<file path="src/rtl/msk_gfmul_hpc3_pipe.sv">
// Masked HPC3 GF(2^W) multiplier, NLANES lanes, d shares, 1-cycle latency.
// Ports: clk, rst (async high), in_valid/in_ready, ina, inb, rnd, rnd_ack,
//   out_valid/out_ready, out. Share bit index ((lane*W)+bit)*d+share.
// Option: MSKGFMUL_ZEROIZE_EN clears share registers when a result
//   is consumed and nothing new is accepted.
module msk_gfmul_hpc3_pipe #(
  parameter int d = 2,
  parameter int W = 4,
  parameter logic [W-1:0] POLY = 4'h3,
  parameter int NLANES = 1
) (
  input  logic clk,
  input  logic rst,
  input  logic in_valid,
  output logic in_ready,
  input  logic [NLANES*W*d-1:0] ina,
  input  logic [NLANES*W*d-1:0] inb,
  input  logic [NLANES*W*d*(d-1)-1:0] rnd,
  output logic rnd_ack,
  output logic out_valid,
  input  logic out_ready,
  output logic [NLANES*W*d-1:0] out
);

  function automatic logic [W-1:0] gf_mul(
    input logic [W-1:0] x,
    input logic [W-1:0] y
  );
    logic [W-1:0] p;
    p = '0;
    for (int n = W-1; n >= 0; n--) begin
      p = {p[W-2:0], 1'b0} ^ (p[W-1] ? POLY : '0);
      if (y[n]) p = p ^ x;
    end
    return p;
  endfunction

  // index of pair (i,j), i<j, in lexicographic order
  function automatic int pidx(input int i, input int j);
    int p;
    p = 0;
    for (int k = 0; k < i; k++) p += d - 1 - k;
    return p + j - i - 1;
  endfunction

  logic accept;
  logic clr;

  assign in_ready = ~out_valid | out_ready;
  assign accept   = in_valid & in_ready & ~rst;
  assign rnd_ack  = accept;

`ifdef MSKGFMUL_ZEROIZE_EN
  assign clr = out_valid & out_ready & ~accept;
`else
  assign clr = 1'b0;
`endif

  always_ff @(posedge clk or posedge rst) begin
    if (rst) out_valid <= 1'b0;
    else if (accept) out_valid <= 1'b1;
    else if (out_ready) out_valid <= 1'b0;
  end

  for (genvar l = 0; l < NLANES; l++) begin : g_lane
    logic [W-1:0] a_s [d];
    logic [W-1:0] b_s [d];

    for (genvar i = 0; i < d; i++) begin : g_sh
      logic [W-1:0] a_q;
      logic [W-1:0] acc;
      logic [W-1:0] term [d-1];

      for (genvar n = 0; n < W; n++) begin : g_bit
        assign a_s[i][n] = ina[((l*W)+n)*d+i];
        assign b_s[i][n] = inb[((l*W)+n)*d+i];
        assign out[((l*W)+n)*d+i] = acc[n];
      end

      always_ff @(posedge clk or posedge rst) begin
        if (rst) a_q <= '0;
        else if (accept) a_q <= a_s[i];
        else if (clr) a_q <= '0;
      end

      // k enumerates the partners j != i; k == 0 is the first one
      for (genvar k = 0; k < d-1; k++) begin : g_pair
        localparam int J  = (k < i) ? k : k + 1;
        localparam int P  = (i < J) ? pidx(i, J) : pidx(J, i);
        localparam int RB = l*W*d*(d-1) + P*2*W;
        logic [W-1:0] r0, r1, u_q, v_q, u_d;

        assign r0 = rnd[RB +: W];
        assign r1 = rnd[RB+W +: W];

        // first partner carries the a_i*b_i term
        if (k == 0) begin : g_first
          assign u_d = gf_mul(a_s[i], b_s[i] ^ r0) ^ r1;
        end else begin : g_rest
          assign u_d = gf_mul(a_s[i], r0) ^ r1;
        end

        always_ff @(posedge clk or posedge rst) begin
          if (rst) begin
            u_q <= '0;
            v_q <= '0;
          end else if (accept) begin
            u_q <= u_d;
            v_q <= b_s[J] ^ r0;
          end else if (clr) begin
            u_q <= '0;
            v_q <= '0;
          end
        end

        assign term[k] = u_q ^ gf_mul(a_q, v_q);
      end

      always_comb begin
        acc = '0;
        for (int k = 0; k < d-1; k++) acc = acc ^ term[k];
      end
    end
  end

endmodule
</file>
<file path="config.mk">
export PLATFORM = ihp-sg13g2
export DESIGN_NAME = msk_gfmul_hpc3_pipe
export DESIGN_NICKNAME = d
export VERILOG_FILES = /design/src/rtl/msk_gfmul_hpc3_pipe.sv
export SDC_FILE = /design/constraint.sdc
export NUM_CORES = 1
export LEC_CHECK = 0
export BUFFER_PORTS_ARGS = -buffer_cell sg13g2_buf_2
export CAP_MARGIN = 10
export CORE_MARGIN = 20
export CORE_UTILIZATION = 37
export DETAILED_ROUTE_END_ITERATION = 8
export GPL_ROUTABILITY_DRIVEN = 0
export HOLD_SLACK_MARGIN = 0.12
export SETUP_SLACK_MARGIN = 0.4
export SYNTH_ARGS = -nofsm -noshare
export SYNTH_HDL_FRONTEND = slang
export SYNTH_SLANG_ARGS = --single-unit
</file>
<file path="constraint.sdc">
create_clock -name clk -period 3.65 [get_ports clk]
set_clock_uncertainty 0.2 [all_clocks]
set_input_delay 0.73 -clock clk [delete_from_list [all_inputs] [get_ports clk]]
set_output_delay 0.73 -clock clk [all_outputs]
set_load 0.005 [all_outputs]
</file>
==> results of run 1 <==
critical path, cell delays in order:
cell            delay (ns)
sg13g2_buf_2          0.06
sg13g2_inv_1          0.13
sg13g2_nand3_1        0.26
sg13g2_inv_1          0.18
sg13g2_buf_2          0.12
timing repair:
item                                    CTS  global route
endpoints found under the hold margin     6             0
hold buffers                              6             0
endpoints found under the setup margin    0             0
setup buffers                             0             0
cell usage after synthesis (all sizes together) (5+ instances only):
cell | count | area, µm²
a221oi | 10 | 145
inv | 8 | 43.5
o21ai | 26 | 236
mux2 | 14 | 256
nand3 | 5 | 45.4
xor2 | 17 | 247
a22oi | 7 | 75.9
nand2 | 57 | 414
buf | 9 | 81.6
and2 | 7 | 63.5
xnor2 | 46 | 668
nand2b | 20 | 181
dfrbpq | 25 | 1220
final cells by class:
class                           count  area, µm²
Sequential cell                    25       1220
Inverter                            8       43.5
Timing Repair Buffer               55        523
Multi-Input combinational cell    231       2570
Clock inverter                      3       16.3
Fill cell                         647       5650
Clock buffer                        5       72.6
sequential cells by signal, indices dropped and copies added (netlist names):
register                count
g_lane.g_sh.a_q             8
g_lane.g_sh.g_pair.u_q      8
g_lane.g_sh.g_pair.v_q      8
out_valid                   1
power by group:
| part | internal [mW] | total (mW) | switching, mW |
|---|---|---|---|
| logic | 0.212 | 0.375 | 0.164 |
| clock network | 0.0531 | 0.111 | 0.0575 |
| registers | 0.443 | 0.484 | 0.0402 |
| total | 0.708 | 0.970 | 0.261 |
per-layer routing:
layer   vias up  wire (µm)
Metal5        -         11
Metal1     1051          -
Metal3       26       3490
Metal2      831       3740
Metal4        4        138
cell families (layout without fill, tap and decap cells):
logic type      Yosys count  in the layout  synth area share, %
compound gates           47             47                 12.8
flops                    25             25                 31.3
buf+inv                  17             71                 3.19
simple gates            107            107                 22.9
mux                      14             14                 6.53
xor+xnor                 63             63                 23.3
final timing paths:
path	depth (start not counted)	startpoint	to	slack [ns]
worst max-delay path	5	rst	rnd_ack	1.24
worst min-delay path	2	out_valid	out_valid	0.12
worst max register to register	8	out_valid	g_lane[0].g_sh[1].a_q[2]	2.14
worst min register to register	2	out_valid	out_valid	0.12
max in group asynchronous	4	rst	g_lane[0].g_sh[0].a_q[0]	2.03
min in group asynchronous	2	rst	g_lane[0].g_sh[1].g_pair[0].v_q[2]	0.67
metrics by stage:
stage / setup WS [ns] / cell area, µm²
after detailed placement: 1.24 / 4260
final: 1.24 / 4450
after CTS: 1.23 / 4450
after floorplan: 1.08 / 3920
after global placement: 1.27 / 4260
after global routing: 1.16 / 4450
==> metrics.log, run 1 <==
INFO  metric cts_root_buf = sg13g2_buf_4
INFO  metric postSynthCellCount = 273
INFO  metric final_net_count = 354
INFO  metric fmax = slightly above 400 MHz
INFO  metric fp-row-count = 26
INFO  metric criticalPathCategory = input port to primary output
INFO  metric antenna_violating_nets_remaining = 0
INFO  metric half_perimeter_wire_length_after_detailed_placement = 6.13 mm
INFO  metric finalSetupTns = 0 ns
INFO  metric htree_num_levels = 2
INFO  metric syn_to_final_growth = 13.5%
INFO  metric worstSkewPairLatency = 0.19 ns
INFO  metric most_common_cell_after_layout_fill_and_taps_aside = sg13g2_nand2_1
INFO  metric tritoncts = built
INFO  metric n_antenna_cell = 0
INFO  metric cap_violations = 0
INFO  metric syn-mean-instance-area = 14.4 µm²
INFO  metric vias_per_cell = 5.85
INFO  metric total_instance_count_after_detailed_placement = 313
INFO  metric wire_length_of_the_first_global_routing_pass = 11.8 mm
INFO  metric max_fanout_violation_count = 0
INFO  metric dr_total_vias = 1912
INFO  metric hold_path_class = flip-flop to flip-flop
INFO  metric drt-wirelength-per-cell = 22.5 µm
INFO  metric postLayoutCoreUtil = roughly 44%
INFO  metric hold_violations = 0
INFO  metric core_box_area = about 10000 µm²
INFO  metric cts_buffer_depth = 2
INFO  metric number_of_global_route_vias_before_repair = ~2k
INFO  metric final_cells = 327
INFO  metric synth.yosys.seq_area_share = 31.3%
INFO  metric cp_data_required_time = 2.72 ns
INFO  metric grt_start_max_net_pins = 9
INFO  metric grt-ovfl-total = 0
INFO  metric cts.sinks = 25
INFO  metric track_usage = 5.05%
INFO  metric dieArea = 20400 µm²
INFO  metric globalRoutemetal2Util = approximately an eighth
INFO  metric ys_seq_elements = 25
INFO  metric post_route_cells_drive_above_1_share = a little over an eighth
INFO  metric yosysUniqueCellTypes = 24
INFO  metric starting_density_of_the_core = 38.8%
INFO  metric io_buffer_count = 38
INFO  metric numCtsBuffers = 5
INFO  metric finalWirelength = 7.37 mm
INFO  metric report.power.total = 0.970 mW
INFO  metric run_status = finished, final reports clean
INFO  metric max_slew.worst_pin.slew = ~0.38 ns
INFO  metric drc_markers = 0
INFO  metric final.period_utilization = 66.1%
INFO  metric power.leakage = 371 nW
INFO  metric fp.dieW = 143 µm
INFO  metric use_metal4 = 0%
INFO  metric power_per_standard_cell_area = 218 nW/µm²
INFO  metric synthesis.area = 3920 µm²
INFO  metric grt_busiest_layer = Metal2
INFO  metric dr.first_iter.drc_count = 119
INFO  metric syn_nets = approximately 300
INFO  metric synth.yosys.warnings = 1
INFO  metric synthFlopType = sg13g2_dfrbpq_1
INFO  metric holdWs = ~0.12 ns
INFO  metric setup.worst_path.end_class = primary output
INFO  metric die_h = about 140 µm
INFO  metric top_level_pins = 39
INFO  metric slew_limit_fails = 0
INFO  metric clock_transition_at_the_registers_of_the_reported_paths = 0.04 ns
INFO  metric drt-pass1-iter-count = 4
INFO  metric worst_ep_arrival_time = approximately 1.5 ns
INFO  metric cts.repair.resized = 0
INFO  metric final-setup-viol-count = 0
INFO  metric tapCellCount = 0
INFO  metric cp-start-kind = input port
INFO  metric peakVddDrop = 3.25 mV
INFO  metric rsz0062_at_grt = no
INFO  metric initial_antenna_violation_count = 0
INFO  metric final_period_minus_worst_setup_slack = 2.41 ns
INFO  metric grtUsagemetal3 = 8.63%
INFO  metric timing.slew.headroom = 84.9%
INFO  metric final_cell_mix = sg13g2_nand2_1, sg13g2_xnor2_1, sg13g2_buf_2, sg13g2_o21ai_1, sg13g2_dfrbpq_1
INFO  metric worstPathMaxFanout = 7
No activity file was read; power rests on OpenSTA's default activity.
==> run 2, diff against run 1 <==
==> constraint.sdc (replaced) <==
create_clock -name clk -period 2.4 [get_ports clk]
set_clock_uncertainty 0.2 [all_clocks]
set_input_delay 0.48 -clock clk [delete_from_list [all_inputs] [get_ports clk]]
set_output_delay 0.48 -clock clk [all_outputs]
set_load 0.005 [all_outputs]
==> run 2 against run 1 <==
Non-clock buffer count grew 1. Critical path depth is the same. Largest cell class unchanged. Sequential power grew 52%. Largest power group unchanged.
==> metrics.log, run 2 (synthesis results as in run 1) <==
INFO  metric cp_data_required_time = about 1.7 ns
INFO  metric dr.first_iter.drc_count = approximately 120
INFO  metric dieArea = 20400 µm²
INFO  metric vias_per_cell = 5.86
INFO  metric hold_violations = 0
INFO  metric grt-ovfl-total = 0
INFO  metric fmax = 543 MHz
INFO  metric syn_to_final_growth = 13.8%
INFO  metric cts.sinks = 25
INFO  metric finalWirelength = between 7 and 8 mm
INFO  metric clock_transition_at_the_registers_of_the_reported_paths = 0.04 ns
INFO  metric final.period_utilization = roughly three quarters
INFO  metric wire_length_of_the_first_global_routing_pass = 11.9 mm
INFO  metric tritoncts = built
INFO  metric htree_num_levels = 2
INFO  metric io_buffer_count = 38
INFO  metric cts_buffer_depth = 2
INFO  metric die_h = ~140 µm
INFO  metric post_route_cells_drive_above_1_share = 14.0%
INFO  metric tapCellCount = 0
INFO  metric drt-pass1-iter-count = 4
INFO  metric worst_ep_arrival_time = 1.16 ns
INFO  metric fp-row-count = 26
INFO  metric largestRegisters = g_lane.g_sh.a_q (8), g_lane.g_sh.g_pair.u_q (8), g_lane.g_sh.g_pair.v_q (8)
INFO  metric antenna_violating_nets_remaining = 0
INFO  metric finalSetupTns = 0 ns
INFO  metric top_level_pins = 39
INFO  metric drt-wirelength-per-cell = 22.9 µm
INFO  metric cap_violations = 0
INFO  metric slew_limit_fails = 0
INFO  metric peakVddDrop = 1.01 mV
INFO  metric n_antenna_cell = 0
INFO  metric final_net_count = around 360
INFO  metric initial_antenna_violation_count = 0
INFO  metric most_common_cell_after_layout_fill_and_taps_aside = sg13g2_nand2_1
INFO  metric worstPathCellList = buf_2, inv_2, nand3_1, inv_2, buf_2
INFO  metric final_period_minus_worst_setup_slack = 1.84 ns
INFO  metric number_of_buffer_and_inverter_instances_along_the_worst_setup_path = 4
INFO  metric track_usage = 5.16%
INFO  metric max_fanout_violation_count = 0
INFO  metric power.leakage = approximately 370 nW
INFO  metric grt_start_max_net_pins = 9
INFO  metric crit_path_max_incr_delay = ~0.26 ns
INFO  metric cp_slowest_cell = sg13g2_nand3_1
INFO  metric drc_markers = 0
INFO  metric worst_slack = approximately 0.56 ns
INFO  metric run_status = finished, final reports clean
INFO  metric criticalPathCategory = input port to primary output
INFO  metric max_slew.worst_pin.slew = 0.356 ns
INFO  metric drt-metal2-wl = just under 4 mm
INFO  metric wl_metal4 = approximately 130 µm
INFO  metric final_cell_mix = sg13g2_nand2_1, sg13g2_xnor2_1, sg13g2_buf_2, sg13g2_o21ai_1, sg13g2_dfrbpq_1
INFO  metric total_area_of_sequential_cells = 1220 µm²
INFO  metric numCtsBuffers = 5
INFO  metric half_perimeter_wire_length_after_detailed_placement = a little over 6 mm
INFO  metric hold_path_class = flip-flop to flip-flop
INFO  metric fp.dieW = approximately 140 µm
INFO  metric crit_family = buffers and inverters
INFO  metric post-place-ws = 0.462 ns
INFO  metric placed_area = 4270 µm²
INFO  metric core_box_area = roughly 10000 µm²
INFO  metric setup.worst_path.end_class = primary output
INFO  metric cp-start-kind = input port
INFO  metric final-setup-viol-count = 0
INFO  metric starting_density_of_the_core = roughly two fifths
INFO  metric number_of_global_route_vias_before_repair = around 2.0k
INFO  metric worstPathMaxFanout = 8
INFO  metric dr_total_vias = 1922
INFO  metric multiInputGateArea = 2570 µm²
INFO  metric cts_root_buf = sg13g2_buf_4
INFO  metric final_design_area_no_fill = about 4500 µm²
INFO  metric rsz0062_at_grt = no
INFO  metric timing.slew.headroom = 85.8%
INFO  metric worstSkewPairLatency = 0.19 ns
INFO  metric detailroute.wirelength.metal3 = 3.48 mm
INFO  metric filler_cell_count = 642
INFO  metric power_per_standard_cell_area = 331 nW/µm²
==> run 2: cell count changes in the layout (fill, tap and decap cells not counted), sizes merged <==
cell  previous run  this run
buf             54        55
==> run 2: per-stage QoR <==
stage	power (mW)	std cells	hold WS [ns]	utilization (%)
floorplan	1.10	273	0.0720	-
global placement	1.29	314	0.0778	42.3
detailed placement	1.30	314	0.0855	42.3
CTS	1.49	328	0.134	44.2
global route	1.57	328	0.159	44.2
finish	1.47	328	0.128	44.2
==> run 2: metal layers <==
layer / track usage, % / vias to the layer above / share of wire, %
Metal4: 0 / 0 / 1.7
Metal5: 0 / - / 0
Metal3: 8.59 / 20 / 46
Metal1: - / 1051 / -
Metal2: 12.5 / 851 / 52
==> run 2: worst paths after layout <==
kind	start	end	slack, ns	depth (start not counted)
max reg2reg	out_valid	g_lane[0].g_sh[1].g_pair[0].u_q[1]	0.98	7
min in group asynchronous	rst	g_lane[0].g_sh[1].a_q[0]	0.36	2
min	g_lane[0].g_sh[0].g_pair[0].u_q[2]	g_lane[0].g_sh[0].g_pair[0].u_q[2]	0.13	2
min reg2reg	g_lane[0].g_sh[0].g_pair[0].u_q[2]	g_lane[0].g_sh[0].g_pair[0].u_q[2]	0.13	2
max in group asynchronous	rst	g_lane[0].g_sh[1].g_pair[0].u_q[0]	1.11	4
max	rst	rnd_ack	0.56	5
==> run 2: tightest hold or removal path: cells and delay by family (launching register included) <==
family           cells  cell delay [ns]
flip-flops           1             0.20
AND/OR/NAND/NOR      2             0.09
==> run 2: layout make-up <==
class	instances	share of cell area (%)
Timing Repair Buffer	56	11.9
Multi-Input combinational cell	231	57.6
Sequential cell	25	27.5
Inverter	8	1.06
Clock buffer	5	1.63
Clock inverter	3	0.366
==> run 2: timing repair <==
item,4_1_cts,5_1_grt
setup endpoints to repair,0,1
hold buffers,6,0
setup buffers,0,0
hold endpoints to repair,6,0
resized for setup,0,1
==> run 2: power breakdown <==
group	switching (mW)	internal, mW	total [mW]
logic	0.248	0.322	0.570
registers	0.0618	0.674	0.736
clock network	0.0870	0.0807	0.168
total	0.396	1.08	1.47
==> run 3, diff against run 2 <==
==> constraint.sdc (replaced) <==
create_clock -name clk -period 1.7 [get_ports clk]
set_clock_uncertainty 0.2 [all_clocks]
set_input_delay 0.34 -clock clk [delete_from_list [all_inputs] [get_ports clk]]
set_output_delay 0.34 -clock clk [all_outputs]
set_load 0.005 [all_outputs]
==> run 3 against run 2 <==
Cell area grew 18%. Largest power group unchanged. Highest routed layer unchanged. Utilization grew 8.0 points. Flip-flop and latch count is the same. Combinational power grew 67%. First-iteration DRC count grew 42%. Largest cell class unchanged. Sequential power grew 43%. Die area is the same. Register-to-register slack lost 0.45 ns.
==> metrics.log, run 3 (synthesis results as in run 1) <==
INFO  metric die_h = 143 µm
INFO  metric final-setup-viol-count = 0
INFO  metric criticalPathCategory = flip-flop to primary output
INFO  metric placed_area = 4390 µm²
INFO  metric peakVddDrop = between 10 and 15 mV
INFO  metric power.leakage = 334 nW
INFO  metric grt-ovfl-total = 0
INFO  metric dr_total_vias = 2161
INFO  metric final_design_area_no_fill = between 5000 and 6000 µm²
INFO  metric worstPathMaxFanout = 2
INFO  metric largestRegisters = g_lane.g_sh.a_q (8), g_lane.g_sh.g_pair.u_q (8), g_lane.g_sh.g_pair.v_q (8)
INFO  metric cap_violations = 0
INFO  metric final_net_count = 414
INFO  metric timing.slew.headroom = 89.4%
INFO  metric core_box_area = 10100 µm²
INFO  metric cp-start-kind = flip-flop
INFO  metric track_usage = between 5 and 6%
INFO  metric final_cell_mix = sg13g2_buf_2, sg13g2_buf_1, sg13g2_xnor2_1, sg13g2_nand2_1, sg13g2_o21ai_1
INFO  metric hold_path_class = flip-flop to flip-flop
INFO  metric worst-r2r-cell-count = 7
INFO  metric cpMostUsedCell = sg13g2_xnor2_1
INFO  metric drt-pass1-iter-count = 4
INFO  metric half_perimeter_wire_length_after_detailed_placement = 6.34 mm
INFO  metric antenna_violating_nets_remaining = 0
INFO  metric starting_density_of_the_core = 38.8%
INFO  metric rsz0062_at_grt = yes
INFO  metric fp-row-count = 26
INFO  metric worst_ep_arrival_time = between 1 and 1.5 ns
INFO  metric wire_length_of_the_first_global_routing_pass = 13.4 mm
INFO  metric tritoncts = built
INFO  metric worstReg2RegStart = out_valid
INFO  metric number_of_buffer_and_inverter_instances_along_the_worst_setup_path = 1
INFO  metric drc_markers = 0
INFO  metric cts_buffer_depth = 2
INFO  metric dr.first_iter.drc_count = 175
INFO  metric post_route_cells_drive_above_1_share = between 20 and 25%
INFO  metric worstSetupStartpoint = g_lane[0].g_sh[0].g_pair[0].v_q[0]
INFO  metric slew_limit_fails = 0
INFO  metric io_buffer_count = 38
INFO  metric min_from = out_valid
INFO  metric worst_slack = 0.145 ns
INFO  metric vias_per_cell = between 5 and 6
INFO  metric grt_start_max_net_pins = 9
INFO  metric most_common_cell_after_layout_fill_and_taps_aside = sg13g2_buf_2
INFO  metric fp.dieW = 143 µm
INFO  metric timing.hold.worst_path_depth = 2
INFO  metric setup.worst_path.end_class = primary output
INFO  metric initial_antenna_violation_count = 0
INFO  metric cts_root_buf = sg13g2_buf_4
INFO  metric dieArea = 20400 µm²
INFO  metric report.power.total = between 2 and 2.5 mW
INFO  metric power_per_standard_cell_area = 424 nW/µm²
INFO  metric crit_family = XOR/XNOR gates
INFO  metric cp_slowest_cell = sg13g2_dfrbpq_2
INFO  metric number_of_global_route_vias_before_repair = 2252
INFO  metric top_level_pins = 39
INFO  metric crit_path_max_incr_delay = 0.20 ns
INFO  metric syn_to_final_growth = 34.5%
INFO  metric numCtsBuffers = 5
INFO  metric drt-wirelength-per-cell = 22.4 µm
INFO  metric fmax = 643 MHz
INFO  metric final.period_utilization = 91.5%
INFO  metric hold_violations = 0
INFO  metric final_period_minus_worst_setup_slack = 1.56 ns
INFO  metric htree_num_levels = 2
INFO  metric max_slew.worst_pin.slew = about 0.27 ns
INFO  metric filler_cell_count = between 600 and 700
INFO  metric worstPathCellList = nand2_2, xnor2_1, xnor2_1, xnor2_1, xnor2_1, buf_2
INFO  metric n_antenna_cell = 0
INFO  metric clock_transition_at_the_registers_of_the_reported_paths = 0.05 ns
INFO  metric finalWirelength = 8.69 mm
INFO  metric run_status = finished, final reports clean
INFO  metric finalSetupTns = 0 ns
INFO  metric cts.sinks = 25
INFO  metric cp_data_required_time = approximately 1.2 ns
INFO  metric post-place-ws = 0.0411 ns
INFO  metric critical_path_cell_count = 6
INFO  metric tapCellCount = 0
INFO  metric worstSkewPairLatency = 0.19 ns
INFO  metric max_fanout_violation_count = 0
[run 3: path summary, 6_finish.rpt]
path | slack (ns) | to
worst max register to register | 0.53 | g_lane[0].g_sh[1].a_q[3]
min in group asynchronous | 0.16 | out_valid
worst min-delay path | 0.12 | out_valid
worst min register to register | 0.12 | out_valid
max in group asynchronous | 0.53 | g_lane[0].g_sh[1].g_pair[0].v_q[2]
worst max-delay path | 0.14 | out[2]
[run 3: final cells by class]
class | count | area (µm²) | share of cell area (%)
clock inverter | 3 | 16.3 | 0.310
timing repair buffer | 115 | 1250 | 23.8
clock buffer | 5 | 72.6 | 1.38
sequential | 25 | 1240 | 23.6
inverter | 8 | 58.1 | 1.10
multi-input combinational | 231 | 2630 | 49.9
[run 3: through the flow]
stage	hold slack, ns	utilization [%]	cells
floorplan	0.0720	-	273
global placement	0.0842	43.4	326
detailed placement	0.0920	43.4	326
CTS	0.122	50.9	379
global route	0.145	52.2	387
finish	0.121	52.2	387
[run 3: power by group]
part / internal [mW] / switching, mW
Combinational: 0.546 / 0.405
Clock: 0.114 / 0.123
Sequential: 0.962 / 0.0846
[run 3: metal layers]
metal	track usage (%)	up-vias	routed length (µm)
Metal2	14.5	947	4750
Metal5	0	-	0
Metal4	0	0	252
Metal1	-	1168	-
Metal3	9.25	46	3680
[run 3: worst register-to-register path, stage delays in order (launching register included)]
cell             delay (ns)
sg13g2_dfrbpq_1        0.19
sg13g2_nand2b_1        0.09
sg13g2_nand3_1         0.07
sg13g2_buf_2           0.12
sg13g2_buf_2           0.12
sg13g2_buf_1           0.13
sg13g2_nand2_1         0.08
sg13g2_o21ai_1         0.04
[run 3: what timing repair did]
item                                   in CTS  in global routing
endpoints found under the hold margin       6                  0
setup buffers                              39                  8
setup endpoints to repair                  17                 32
pin swaps                                  48                 41
gates resized for setup                    43                 19
hold buffers                                6                  0
